`config.mk`:
```
export PLATFORM = ihp-sg13g2
export DESIGN_NAME = i2c_slave_regfile
export DESIGN_NICKNAME = d
export VERILOG_FILES = /design/src/rtl/i2c_slave_regfile.sv
export SDC_FILE = /design/constraint.sdc
export NUM_CORES = 1
export LEC_CHECK = 0
export ABC_AREA = 1
export ABC_CLOCK_PERIOD_IN_PS = 4550
export BUFFER_PORTS_ARGS = -buffer_cell sg13g2_buf_2
export CAP_MARGIN = 25
export CORE_MARGIN = 20
export CORE_UTILIZATION = 25
export DETAILED_ROUTE_END_ITERATION = 10
export PLACE_DENSITY = 0.46
export SYNTH_ARGS = -nofsm -noshare
export SYNTH_HDL_FRONTEND = slang
export SYNTH_SLANG_ARGS = --single-unit
```
`constraint.sdc`:
```
create_clock -name clk -period 4.55 [get_ports clk]
set_clock_uncertainty 0.2 [all_clocks]
set_input_delay 0.2275 -clock clk [delete_from_list [all_inputs] [get_ports clk]]
set_output_delay 0.2275 -clock clk [all_outputs]
set_load 0.03 [all_outputs]
```
`src/rtl/i2c_slave_regfile.sv`:
```
// i2c_slave_regfile
// System-clocked I2C target (7-bit address) in front of a DEPTH x 8 register
// file. Supports pointer write, data write with auto-increment, read with
// auto-increment, and repeated START. On-chip logic reads the registers
// combinationally through the host port.
// Optional glitch filter on the synchronised lines: define I2C_SLV_GLITCH_FILT_EN.
module i2c_slave_regfile #(
  parameter logic [6:0] I2C_ADR  = 7'h13,
  parameter int         DEPTH    = 16,
  parameter int         FILT_LEN = 3,
  localparam int        PW       = $clog2(DEPTH)
) (
  input  logic          clk,
  input  logic          rst,
  input  logic          scl_i,
  input  logic          sda_i,
  output logic          sda_oe,
  input  logic [PW-1:0] host_addr,
  output logic [7:0]    host_rdata,
  output logic          wr_strobe,
  output logic [PW-1:0] wr_index,
  output logic          busy
);

  typedef enum logic [3:0] {
    IDLE, ADDR, ADDR_ACK, PTR, PTR_ACK, WDATA, WDATA_ACK, RDATA, RD_MACK
  } state_t;

  // Reject configurations the pointer arithmetic cannot handle.
  if (DEPTH < 2 || DEPTH > 256 || (DEPTH & (DEPTH - 1)) != 0 || FILT_LEN < 1) begin : g_bad_cfg
    $error("i2c_slave_regfile: DEPTH must be a power of two in 2..256 and FILT_LEN >= 1");
  end

  state_t        state_q, state_d;
  logic          scl_s1, scl_s2, sda_s1, sda_s2;
  logic          scl_f, sda_f;
  logic          scl_d, sda_d;
  logic          scl_rise, scl_fall, start_raw, start_ok, stop_det;
  logic          idle_seen, armed;
  logic [2:0]    cnt;
  logic [7:0]    shift;
  logic          last_bit;
  logic          rw;
  logic [PW-1:0] ptr;
  logic [7:0]    regs [DEPTH];
  logic [7:0]    rx_byte;
  logic          rx_last;
  logic          addr_hit;

  // Two-flop synchronisers for the asynchronous pad inputs.
  always_ff @(posedge clk or posedge rst) begin
    if (rst) begin
      scl_s1 <= 1'b0;
      scl_s2 <= 1'b0;
      sda_s1 <= 1'b0;
      sda_s2 <= 1'b0;
    end else begin
      scl_s1 <= scl_i;
      scl_s2 <= scl_s1;
      sda_s1 <= sda_i;
      sda_s2 <= sda_s1;
    end
  end

`ifdef I2C_SLV_GLITCH_FILT_EN
  localparam int FW = (FILT_LEN > 1) ? $clog2(FILT_LEN) : 1;
  logic [FW-1:0] scl_fcnt, sda_fcnt;

  // SCL hold filter: adopt a new level only after FILT_LEN consecutive samples.
  always_ff @(posedge clk or posedge rst) begin
    if (rst) begin
      scl_f    <= 1'b0;
      scl_fcnt <= '0;
    end else if (scl_s2 != scl_f) begin
      if (scl_fcnt == FW'(FILT_LEN - 1)) begin
        scl_f    <= scl_s2;
        scl_fcnt <= '0;
      end else begin
        scl_fcnt <= scl_fcnt + FW'(1);
      end
    end else begin
      scl_fcnt <= '0;
    end
  end

  // SDA hold filter, same rule as SCL.
  always_ff @(posedge clk or posedge rst) begin
    if (rst) begin
      sda_f    <= 1'b0;
      sda_fcnt <= '0;
    end else if (sda_s2 != sda_f) begin
      if (sda_fcnt == FW'(FILT_LEN - 1)) begin
        sda_f    <= sda_s2;
        sda_fcnt <= '0;
      end else begin
        sda_fcnt <= sda_fcnt + FW'(1);
      end
    end else begin
      sda_fcnt <= '0;
    end
  end
`else
  assign scl_f = scl_s2;
  assign sda_f = sda_s2;
`endif

  // Previous line levels for edge and bus-condition detection, plus the
  // bus-idle guard that arms START detection after two idle-high samples.
  always_ff @(posedge clk or posedge rst) begin
    if (rst) begin
      scl_d     <= 1'b0;
      sda_d     <= 1'b0;
      idle_seen <= 1'b0;
      armed     <= 1'b0;
    end else begin
      scl_d <= scl_f;
      sda_d <= sda_f;
      if (!armed) begin
        idle_seen <= scl_f & sda_f;
        armed     <= idle_seen & scl_f & sda_f;
      end
    end
  end

  assign scl_rise  = scl_f & ~scl_d;
  assign scl_fall  = ~scl_f & scl_d;
  assign start_raw = scl_f & scl_d & sda_d & ~sda_f;
  assign stop_det  = scl_f & scl_d & ~sda_d & sda_f;
  assign start_ok  = start_raw & armed;

  assign rx_byte  = {shift[6:0], sda_f};
  assign rx_last  = scl_rise && (cnt == 3'd0);
  assign addr_hit = (rx_byte[7:1] == I2C_ADR);

  // FSM state register.
  always_ff @(posedge clk or posedge rst) begin
    if (rst) state_q <= IDLE;
    else     state_q <= state_d;
  end

  // FSM next-state logic; STOP and START override every state.
  always_comb begin
    state_d = state_q;
    if (stop_det) begin
      state_d = IDLE;
    end else if (start_ok) begin
      state_d = ADDR;
    end else begin
      unique case (state_q)
        IDLE:      state_d = IDLE;
        ADDR: begin
          if (rx_last && !addr_hit)      state_d = IDLE;
          else if (scl_fall && last_bit) state_d = ADDR_ACK;
        end
        PTR:       if (scl_fall && last_bit) state_d = PTR_ACK;
        WDATA:     if (scl_fall && last_bit) state_d = WDATA_ACK;
        ADDR_ACK:  if (scl_fall) state_d = rw ? RDATA : PTR;
        PTR_ACK:   if (scl_fall) state_d = WDATA;
        WDATA_ACK: if (scl_fall) state_d = WDATA;
        RDATA:     if (scl_fall && last_bit) state_d = RD_MACK;
        RD_MACK: begin
          if (scl_rise && sda_f)         state_d = IDLE;
          else if (scl_fall && last_bit) state_d = RDATA;
        end
        default:   state_d = IDLE;
      endcase
    end
  end

  // FSM outputs: ACK slots pull SDA low, read bits drive the shift MSB.
  always_comb begin
    sda_oe = 1'b0;
    unique case (state_q)
      ADDR_ACK, PTR_ACK, WDATA_ACK: sda_oe = 1'b1;
      RDATA:                        sda_oe = ~shift[7];
      default:                      sda_oe = 1'b0;
    endcase
  end

  // Datapath: bit counter, shift register, pointer, register file and strobes.
  always_ff @(posedge clk or posedge rst) begin
    if (rst) begin
      cnt       <= 3'd7;
      shift     <= 8'h00;
      last_bit  <= 1'b0;
      rw        <= 1'b0;
      ptr       <= '0;
      busy      <= 1'b0;
      wr_strobe <= 1'b0;
      wr_index  <= '0;
      for (int i = 0; i < DEPTH; i++) regs[i] <= 8'h00;
    end else begin
      wr_strobe <= 1'b0;
      if (stop_det) begin
        last_bit <= 1'b0;
        busy     <= 1'b0;
      end else if (start_ok) begin
        cnt      <= 3'd7;
        last_bit <= 1'b0;
      end else begin
        unique case (state_q)
          ADDR, PTR, WDATA: begin
            if (scl_rise) begin
              shift <= rx_byte;
              cnt   <= cnt - 3'd1;
              if (cnt == 3'd0) begin
                last_bit <= 1'b1;
                if (state_q == ADDR) begin
                  rw   <= rx_byte[0];
                  busy <= addr_hit;
                end else if (state_q == PTR) begin
                  ptr <= rx_byte[PW-1:0];
                end else begin
                  regs[ptr] <= rx_byte;
                  wr_strobe <= 1'b1;
                  wr_index  <= ptr;
                  ptr       <= ptr + PW'(1);
                end
              end
            end else if (scl_fall && last_bit) begin
              last_bit <= 1'b0;
            end
          end
          ADDR_ACK: begin
            if (scl_fall) begin
              cnt <= 3'd7;
              if (rw) shift <= regs[ptr];
            end
          end
          PTR_ACK, WDATA_ACK: begin
            if (scl_fall) cnt <= 3'd7;
          end
          RDATA: begin
            if (scl_rise) begin
              cnt <= cnt - 3'd1;
              if (cnt == 3'd0) last_bit <= 1'b1;
            end else if (scl_fall) begin
              if (last_bit) last_bit <= 1'b0;
              else          shift    <= {shift[6:0], 1'b0};
            end
          end
          RD_MACK: begin
            if (scl_rise) begin
              ptr <= ptr + PW'(1);
              if (!sda_f) last_bit <= 1'b1;
            end else if (scl_fall && last_bit) begin
              last_bit <= 1'b0;
              shift    <= regs[ptr];
              cnt      <= 3'd7;
            end
          end
          default: ;
        endcase
      end
    end
  end

  assign host_rdata = regs[host_addr];

endmodule

```
# [Word-level counts from Yosys, hierarchy flattened]
# Cells that the tools add are included.
[totals] reg_bits=163 latch_bits=0 ram_bits=0 rom_bits=0 out_inout_bits=15 wordCells=189 memories=0
[classes] n_addsub=2 multipliers=0 n_div=0 n_lt_le_gt_ge=3 eq_ne=34 shift=0 n_mux=68 bitwise_logic=22 n_reduce_logical=27
[op_table] op="$bwmux 128" count=1
[op_table] op="$mux 8" count=13
[op_table] op="$bmux 8 s4" count=2
[op_table] op="$mux 4" count=16
[op_table] op="$demux 8 s4" count=1
[op_table] op="$pmux 8 s4" count=1
[op_table] op="$pmux 4 s7" count=1
[op_table] op="$mux 1" count=23
[op_table] op="$ne 2x2->1 const B" count=11
[op_table] op="$reduce_and 7->1" count=3
[op_table] op="$mux 3" count=6
[op_table] op="$eq 4x3->1 const B" count=4
[op_table] op="$ne 5x5->1 const B" count=3
[op_table] op="$ne 4x4->1 const B" count=3
[op_table] op="$reduce_and 6->1" count=2
[op_table] op="$and 1x1->1" count=11
[op_table] op="$reduce_and 11->1" count=1
[op_table] op="$ge 5x5->1 const B" count=2
[op_table] op="$not 4->5" count=2
[op_table] op="$reduce_bool 2->1" count=5
[op_table] op="$not 1->1" count=9
[op_table] op="$pmux 3 s3" count=1
[op_table] op="$eq 4x2->1 const B" count=2
[op_table] op="$pmux 4 s2" count=1
[op_table] op="other kinds (24)" count=32

# [Logic depth before layout (Yosys ltp)]
# Gate-level depths: netlist of run 1.
[depth] ltp_word=8 ltp_mapped=13 ltp_nobuf=11

# [Worst setup path after synthesis of run 1]
# No wires, ideal clock.
[synth_path] kind="input-to-output" start="in host_addr[2]" end="out host_rdata[4]" arrival_time_ps=1090 required_time_ps=4123 path_slack_ps=3032 path_stages=7 path_buffers=3 path_cell_list="buf_1 buf_1 buf_1 a21oi_1 o21ai_1 nand3_1 a22oi_1"
[synth_via] elab_chain_len=4
[synth_lines] item="from (decl)" line_no="18" rtl="input logic [PW-1:0] host_addr,"
[synth_lines] item="$not 4->5 (not written as such)" line_no="258" rtl="assign host_rdata = regs[host_addr];"
[synth_lines] item="$bmux 8 s4" line_no="258"
[synth_lines] item="$mux 8 (not written as such) (2 in a row)" line_no="258"
[synth_lines] item="to (decl)" line_no="19" rtl="output logic [7:0] host_rdata,"
# No other way between the ends. The select of a mux whose other input is x is not followed.

# [Worst setup path after layout of run 1]
[layout_path] start="in host_addr[0]" end="out host_rdata[7]"
# Same word-level chain as after synthesis.

==> reports/metrics.yaml, run 1 <==
tightest_slew_ns: 0.399
fmax_mhz: 447
synth_area_mm2: 0.0169
die_h_um: 300
io_pins: 23
tapcell.inserted: 0
power.density_mw_per_mm2: 220
drv_fanout: 1
finalSetupTns_ns: 0
via_per_inst: 6.39
power.total_mw: 4.14
ys_warn_count: 1
synth_area_per_cell_um2: 13.6
hold_class: "reg2reg"
maxSlewViolCount: 0
cp-end-kind: "output pin"
holdWs_ns: 0.0178
grt_first_pass_wirelength_mm: 64.9
max-vdd-ir-drop_uv: 3870
grt_pass1_vias: 8932
violations: "fanout limit"
rows: 68
gp_congestion: 0.481
syn-num-nets: 1248
yosysSeqAreaShare_pct: 47.2
drt-initial-drc-count: 489
port_buffers: 22
hold_viol: 0
layout.nets: 1380
grt_use_total_pct: 6.36
cts_buffers: 49
cts_sinks: 163
post_drt_wl_per_cell_um: 31.5
grt_setup_unrepaired: "false"
htree_levels: 5
setup_ws_ns: 2.31
root_buffer: "buf_8"
finalCritPeriodShare_pct: 49.1
min_period_ns: 2.24
grt-busiest-layer: "Metal2"
cap_violations: 0
synthDistinctLibCells: 26
synthTopCellsByArea: "dfrbpq_1 47%, nand2_1 16%, o21ai_1 10%, nand3_1 6.0%, nor2_1 3.8%"
use_metal4_pct: 0.138
slew_headroom_pct: 84.1
cp_max_fo: 8
core_region_area_mm2: 0.0667
num_vias: 8780
place_inst: 1317
fin_area_mm2: 0.0188
initial_utilization_pct: 25.3
instances_no_fill: 1373
crit_path_start_kind: "input pin"
ys_seq_elements: 163
diodes: 0
p_leak_nw: 3060
synth_most_common_cell: "nand2_1"
synthCells: 1240
fin_util_pct: 28.2
post-place-ws_ns: 2.28
critPathKind: "in2out"
status: "finished, violations left"
global_route.usage.metal3_pct: 11.0
grt_max_degree: 17
synth_top_area_share_pct: 47.2
path_clk_slew_ns: 0.03
syn_to_final_growth_pct: 11.4
die_w_um: 300
post-cts-setup-buffer-count: 0
drt-total-wl_mm: 43.2
required_ns: 4.12
grt_use_metal2_pct: 14.7
die-area_mm2: 0.0901
dr.pass1.iters: 5
arrival_ns: 1.81
drc: 0
cts_tree: "built"
synth_top_area_cell: "dfrbpq_1"
clock_latency_ns: 0.38
ant_nets: 0
clk_path_buf_depth: 3
antenna_found_initial: 0
synth_ff_type: "dfrbpq_1"
final-setup-viol-count: 0
overflow: 0
synth_commonest_cells: "362 x nand2_1, 190 x o21ai_1, 163 x dfrbpq_1"
hpwl_mm: 32.9
layout-drive-gt1-share_pct: 7.21
place_area_mm2: 0.0173
worst paths after layout:
check / from / endpoint / slack [ns] / cells past startpoint
max: host_addr[0] / host_rdata[7] / 2.31 / 12
min: sda_f$_DFF_PP0_ / sda_d$_DFF_PP0_ / 0.02 / 0
max reg2reg: ptr[1]$_DFFE_PP0P_ / regs[121]$_DFFE_PP0P_ / 2.35 / 7
min reg2reg: sda_f$_DFF_PP0_ / sda_d$_DFF_PP0_ / 0.02 / 0
max in group asynchronous: rst / regs[47]$_DFFE_PP0P_ / 3.12 / 6
min in group asynchronous: rst / regs[99]$_DFFE_PP0P_ / 0.12 / 3
area by class of cell:
| type | instances | area (µm²) |
|---|---|---|
| clock buffers | 49 | 1500 |
| clock inverters | 3 | 16.3 |
| fillers | 4584 | 47900 |
| inverters | 75 | 435 |
| multi-input cells | 916 | 7610 |
| flip-flops and latches | 163 | 7990 |
| repair buffers | 167 | 1290 |
critical path, stage by stage:
cell and delay (ns):
buf_2 0.12, inv_1 0.11, buf_1 0.14, buf_1 0.19, buf_1 0.21, buf_1 0.23
a21oi_1 0.08, o21ai_1 0.05, nand3_1 0.09, nand3_1 0.08, nand2_1 0.13, buf_2 0.15
sequential cells by signal, summed over array words and instances, names as in the netlist, 3 cells and up:
| name | flops |
|---|---|
| state_q | 4 |
| regs | 128 |
| cnt | 3 |
| shift | 8 |
| ptr | 4 |
| wr_index | 4 |
per-layer routing:
metal	routed length, µm	vias up
Metal1	-	4431
Metal2	21300	4146
Metal3	20500	197
Metal4	1400	6
Metal5	59	-
power by group:
group / internal (mW) / switching [mW] / total, mW
logic: 0.138 / 0.389 / 0.527
clock network: 1.05 / 0.513 / 1.56
registers: 2.02 / 0.0362 / 2.05
cell families after synthesis:
logic type | synth area share, %
XOR/XNOR | 0.343
AND/OR/NAND/NOR | 30.7
flip-flops | 47.2
buffers and inverters | 7.79
AO/OA/AOI/OAI | 14.0
timing repair:
action | CTS | global route
gates resized for setup | 0 | 0
hold endpoints to repair | 4 | 0
hold buffers | 4 | 0
placed cells by master (no fill, tap or decap):
master	synthesis	layout
buf_1	43	141
nand4_1	3	3
a22oi_1	16	16
nand2b_1	38	38
nor2b_1	9	9
o21ai_1	190	190
nand2_2	15	15
buf_8	9	33
and2_1	4	4
inv_8	1	1
nand2_1	362	362
nand3_1	112	112
nor2_2	4	4
buf_2	25	22
dfrbpq_1	163	163
buf_16	0	16
xnor2_1	4	4
nor3_2	3	3
nor2_1	88	88
a21o_1	1	1
inv_4	2	2
a21oi_1	50	50
inv_1	70	73
nor2b_2	1	1
inv_2	2	2
dlygate4sd3_1	0	4
nor3_1	16	16
(Power assumes the default switching activity.)
==> run 2: changes to the inputs <==
ABC_CLOCK_PERIOD_IN_PS = 2180   (was 4550)
clock period = 2.18 ns   (was 4.55 ns; I/O delays follow)
==> run 2 against run 1 <==
Against the previous run: the flow still finishes with violations (fanout limit); design area increased by 1.3%; combinational power increased by 110%; critical path depth decreased by 4; setup slack got worse by 2.1 ns; sequential power increased by 110%; largest power group unchanged; register-to-register slack got worse by 2.1 ns; count of clock-buffer cells in the layout unchanged; clock power increased by 110%; power increased by 110%.
==> reports/metrics.yaml, run 2 (synthesis gave the netlist of run 1 again) <==
grt_max_degree: 17  # unchanged
die_w_um: 300  # unchanged
fmax_mhz: 522
final_common_cell: "nand2_1"
power.density_mw_per_mm2: 452  # +110%
slew_headroom_pct: 84.5  # +0.42 points
finalSetupTns_ns: 0  # unchanged
gp_congestion: 0.478  # -0.56%
top_regs: "regs x128, shift x8"
critPathKind: "reg2reg"
status: "finished, violations left"
grt_use_total_pct: 6.26  # -0.10 points
place_area_mm2: 0.0174  # +0.95%
r2r-start: "ptr[1]$_DFFE_PP0P_"
drt-total-wl_mm: 42.9  # -0.69%
min_path_cells: 0  # unchanged
diodes: 0  # unchanged
die-area_mm2: 0.0901  # unchanged
layout-drive-gt1-share_pct: 8.55  # +1.3 points
hp-start: "sda_f$_DFF_PP0_"
final_cell_mix: "362 x nand2_1, 190 x o21ai_1, 163 x dfrbpq_1"
instances_no_fill: 1392  # +1.4%
hold_viol: 0  # unchanged
p_leak_nw: 3050  # -0.56%
max-vdd-ir-drop_uv: 21500  # +450%
tapcell.inserted: 0  # unchanged
route.metal4.wl_um: 955  # -32%
place_inst: 1330  # +0.99%
power.total_mw: 8.63  # +110%
antenna_found_initial: 0  # unchanged
grt_first_pass_wirelength_mm: 63.6  # -1.9%
largest_register: "regs"
post_drt_wl_per_cell_um: 30.8  # -2.0%
metal2_length_mm: 21.3  # +0.11%
min_period_ns: 1.92
path_clk_slew_ns: 0.03  # about the same
via_per_inst: 6.22  # -2.7%
htree_levels: 5  # unchanged
violations: "fanout limit"
io_pins: 23  # unchanged
overflow: 0  # unchanged
die_h_um: 300  # unchanged
tightest_slew_ns: 0.389  # -0.0104 ns
ant_nets: 0  # unchanged
root_buffer: "buf_8"
fin_area_mm2: 0.0191  # +1.3%
finalCritPeriodShare_pct: 87.9
post-place-ws_ns: 0.138  # -2.14 ns
clk_path_buf_depth: 3  # unchanged
arrival_ns: 1.96  # +0.15 ns
cts_sinks: 163  # unchanged
clock_latency_ns: 0.38  # about the same
crit_start: "ptr[1]$_DFFE_PP0P_"
r2r_cells: 8  # +1
drt-initial-drc-count: 427  # -13%
cts_tree: "built"
grt_pass1_vias: 8787  # -1.6%
initial_utilization_pct: 25.3  # unchanged
required_ns: 2.22  # -1.90 ns
hpwl_mm: 33.1  # +0.56%
cts_buffers: 49  # unchanged
cap_violations: 0  # unchanged
wl_metal3_mm: 20.6  # +0.68%
final-setup-viol-count: 0  # unchanged
syn_to_final_growth_pct: 12.8
dr.pass1.iters: 5  # unchanged
crit_path_start_kind: "register"
setup_ws_ns: 0.263  # -2.05 ns
layout.nets: 1399  # +1.4%
grt_setup_unrepaired: "false"
hold_class: "reg2reg"
maxSlewViolCount: 0  # unchanged
ff2ff_setup_slack_ns: 0.26  # -2.09 ns
cp_max_fo: 8  # unchanged
port_buffers: 22  # unchanged
num_vias: 8662  # -1.3%
rows: 68  # unchanged
core_region_area_mm2: 0.0667  # unchanged
drv_fanout: 1  # unchanged
drc: 0  # unchanged
largest_reg_flops: 128  # unchanged
cp-end-kind: "register"
fill_cells: 4600  # +0.35%
run 2: cell types whose count changed in the layout (fill, tap and decap cells not counted), sizes merged:
cell	before	now
buf	212	228
dlygate4sd3	4	7
run 2: area by class of cell:
class                           count  area, µm²  area share, %
Multi-Input combinational cell    916       7610           39.9
Clock buffer                       49       1500           7.88
Sequential cell                   163       7990           41.8
Inverter                           75        437           2.29
Clock inverter                      3       16.3         0.0856
Timing Repair Buffer              186       1530           8.01
run 2: timing repair:
action	CTS	global route
hold endpoints to repair	7	0
setup buffers	0	3
hold buffers	7	0
gates resized for setup	0	0
endpoints found under the setup margin	0	5
run 2: routing by layer:
metal   part of all wire (%)  vias to the layer above  track usage (%)
Metal3                    48                      157             11.0
Metal5                 0.093                        -                0
Metal1                     -                     4470                -
Metal2                    50                     4031             14.4
Metal4                   2.2                        4                0
run 2: critical path, stage by stage, from the launching register on:
cell      delay (ns)
dfrbpq_1        0.25
buf_1           0.17
nor2_1          0.15
buf_1           0.23
buf_2           0.20
nand3_1         0.27
buf_1           0.20
nand2_1         0.06
o21ai_1         0.05
run 2: final timing paths:
kind / end
hold / removal: sda_d$_DFF_PP0_
setup reg to reg: regs[124]$_DFFE_PP0P_
setup / recovery: regs[124]$_DFFE_PP0P_
min in group asynchronous: wr_index[3]$_DFFE_PP0P_
hold reg to reg: sda_d$_DFF_PP0_
max in group asynchronous: regs[53]$_DFFE_PP0P_
run 2: metrics by stage:
| stage | util [%] | hold WS, ns |
|---|---|---|
| 5_1_grt | 28.6 | 0.0380 |
| 6_report | 28.6 | 0.0207 |
| 3_3_place_gp | 26.1 | -0.0143 |
| 4_1_cts | 28.5 | 0.0223 |
| 2_1_floorplan | - | -0.0588 |
| 3_5_place_dp | 26.1 | -0.0158 |
run 2: where the power goes:
group,internal [mW],switching [mW]
Sequential,4.21,0.0788
Clock,2.18,1.05
Combinational,0.303,0.803
==> run 3: changes to the inputs <==
ABC_AREA = not set   (was 1)
PLACE_DENSITY = not set   (was 0.46)
==> run 3 against run 2 <==
Against the previous run: the flow still finishes with violations (fanout limit); final cell count decreased by 43%; core utilization decreased by 0.11 points; die area decreased by 3.7%; area after synthesis decreased by 4.2%; fmax increased by 5.8%; synthesized cell count decreased by 45%; largest power group unchanged.
==> reports/metrics.yaml, run 3 <==
status: "finished, violations left"
violations: "fanout limit"
synth_top_area_cell: "dfrbpq_1"
die-area_mm2: 0.0868  # -3.7%
maxSlewViolCount: 0  # unchanged
grt_first_pass_wirelength_mm: 48.1  # -24%
tightest_slew_ns: 0.422  # +0.0327 ns
root_buffer: "buf_8"
synthDistinctLibCells: 36  # +38%
port_buffers: 22  # unchanged
synth_top_area_share_pct: 49.3  # +2.1 points
synth_area_per_cell_um2: 24.0  # +76%
diodes: 0  # unchanged
drc: 0  # unchanged
hold_viol: 0  # unchanged
ff_latch_area_mm2: 0.00799  # unchanged
grt_use_total_pct: 4.93  # -1.3 points
grt_pass1_vias: 6257  # -29%
r2r_cells: 6  # -2
drv_fanout: 1  # unchanged
die_h_um: 295  # -1.9%
cts_tree: "built"
p_leak_nw: 2950  # -3.0%
synthTopCellsByArea: "dfrbpq_1 49%, mux2_1 18%, mux4_1 16%, buf_1 1.7%, a22oi_1 1.2%"
synthCells: 676  # -45%
syn_to_final_growth_pct: 11.4
hold_class: "reg2reg"
ys_warn_count: 1  # unchanged
top_regs: "regs x128, shift x8"
cts_sinks: 163  # unchanged
finalCritPeriodShare_pct: 83.1  # -4.8 points
tapcell.inserted: 0  # unchanged
core_region_area_mm2: 0.0633  # -5.1%
io_pins: 23  # unchanged
crit_path_start_kind: "register"
synth_most_common_cell: "dfrbpq_1"
synth_ff_type: "dfrbpq_1"
final_common_cell: "dfrbpq_1"
critPathKind: "reg2reg"
fmax_mhz: 552  # +5.8%
ys_seq_elements: 163  # unchanged
cap_violations: 0  # unchanged
cp_max_fo: 5  # -3
largest_reg_flops: 128  # unchanged
layout-drive-gt1-share_pct: 12.4  # +3.9 points
post_drt_wl_per_cell_um: 41.0  # +33%
hpwl_mm: 24.0  # -28%
clock_latency_ns: 0.38  # about the same
hold_buffers: 7  # unchanged
clk_path_buf_depth: 3  # unchanged
required_ns: 2.24  # +0.02 ns
antenna_found_initial: 0  # unchanged
drt-total-wl_mm: 32.3  # -25%
arrival_ns: 1.87  # -0.09 ns
min_period_ns: 1.81  # -0.105 ns
syn-num-nets: 684  # -45%
wl_metal3_mm: 14.8  # -28%
max-vdd-ir-drop_uv: 3680  # -83%
post-cts-setup-buffer-count: 0  # unchanged
final_cell_mix: "163 x dfrbpq_1, 157 x mux2_1, 96 x buf_1"
rows: 66  # -2.9%
htree_levels: 5  # unchanged
synth_commonest_cells: "163 x dfrbpq_1, 157 x mux2_1, 66 x mux4_1"
dr.pass1.iters: 4  # -1
cts-resized-gates: 0  # unchanged
finalSetupTns_ns: 0  # unchanged
initial_utilization_pct: 25.6  # +0.23 points
layout.nets: 795  # -43%
route.metal4.wl_um: 559  # -41%
die_w_um: 295  # -1.9%
cp-end-kind: "register"
overflow: 0  # unchanged
ant_nets: 0  # unchanged
fill_cells: 4059  # -12%
yosysSeqAreaShare_pct: 49.3  # +2.1 points
final-setup-viol-count: 0  # unchanged
metal2_length_mm: 16.9  # -21%
synth_area_mm2: 0.0162  # -4.2%
num_vias: 5873  # -32%
gp_congestion: 0.461  # -3.6%
multi_input_area_mm2: 0.00729  # -4.2%
grt_setup_unrepaired: "false"
path_clk_slew_ns: 0.03  # about the same
via_per_inst: 7.45  # +20%
place_inst: 729  # -45%
cts_buffers: 49  # unchanged
slew_headroom_pct: 83.2  # -1.3 points
largest_register: "regs"
grt_max_degree: 17  # unchanged
instances_no_fill: 788  # -43%
drt-initial-drc-count: 368  # -14%
power.density_mw_per_mm2: 438  # -3.0%
min_path_cells: 0  # unchanged
[run 3: cell count changes after synthesis, sizes merged, moves of 10 or more]
cell    before  now
nand2      377   33
o21ai      190   18
mux2         0  157
nand3      112   21
nor2        92   20
mux4         0   66
inv         75   19
a21oi       50   12
nand2b      38   10
buf         86   75
nor3        19    9
[run 3: worst paths after layout]
check | end | start | slack, ns
worst min-delay path | sda_d$_DFF_PP0_ | sda_f$_DFF_PP0_ | 0.07
worst max-delay path | regs[74]$_DFFE_PP0P_ | cnt[2]$_DFFE_PP1P_ | 0.37
worst max register to register | regs[74]$_DFFE_PP0P_ | cnt[2]$_DFFE_PP1P_ | 0.37
min in group asynchronous | sda_s1$_DFF_PP0_ | rst | 0.18
worst min register to register | sda_d$_DFF_PP0_ | sda_f$_DFF_PP0_ | 0.07
max in group asynchronous | regs[100]$_DFFE_PP0P_ | rst | 0.90
[run 3: metrics by stage]
| stage | instance area, µm² | worst slack, ns | util [%] | power, mW | hold slack [ns] |
|---|---|---|---|---|---|
| floorplan | 16200 | 0.250 | - | 4.60 | -0.0588 |
| global placement | 16400 | 0.405 | 25.9 | 4.75 | -0.0133 |
| detailed placement | 16400 | 0.387 | 25.9 | 4.75 | -0.0155 |
| CTS | 18000 | 0.351 | 28.5 | 7.92 | 0.0740 |
| global route | 18000 | 0.241 | 28.5 | 8.11 | 0.0857 |
| finish | 18000 | 0.368 | 28.5 | 7.91 | 0.0706 |
[run 3: cell families (layout without fill, tap and decap cells)]
kind of cell,after synthesis,count (layout),share of synthesized area (%)
buf+inv,94,206,5.68
mux,223,223,33.1
compound gates,63,63,4.17
xor+xnor,2,2,0.179
flops,163,163,49.3
simple gates,131,131,7.56
[run 3: routing by layer]
| metal | up-vias | part of all wire (%) | GRT usage, % |
|---|---|---|---|
| Metal5 | - | 0 | 0 |
| Metal4 | 0 | 1.7 | 0 |
| Metal3 | 105 | 46 | 8.17 |
| Metal2 | 2845 | 52 | 11.9 |
| Metal1 | 2923 | - | - |
[run 3: where the power goes]
group          switching (mW)  internal (mW)  total (mW)
clock network           0.999           2.18        3.18
registers              0.0819           4.15        4.24
logic                   0.288          0.204       0.492
total                    1.37           6.54        7.91
[run 3: final cells by class]
cell class | count | area share, %
Clock buffer | 49 | 8.34
Multi-Input combinational cell | 419 | 40.4
Sequential cell | 163 | 44.3
Inverter | 19 | 0.593
Timing Repair Buffer | 135 | 6.30
Clock inverter | 3 | 0.0905
[run 3: worst max-delay path, stage by stage (launching register included)]
cell and delay [ns]:
dfrbpq_1 0.20, nand3_1 0.19, or4_1 0.33, nor3_2 0.16, nand2_1 0.25, buf_1 0.20
mux2_1 0.16
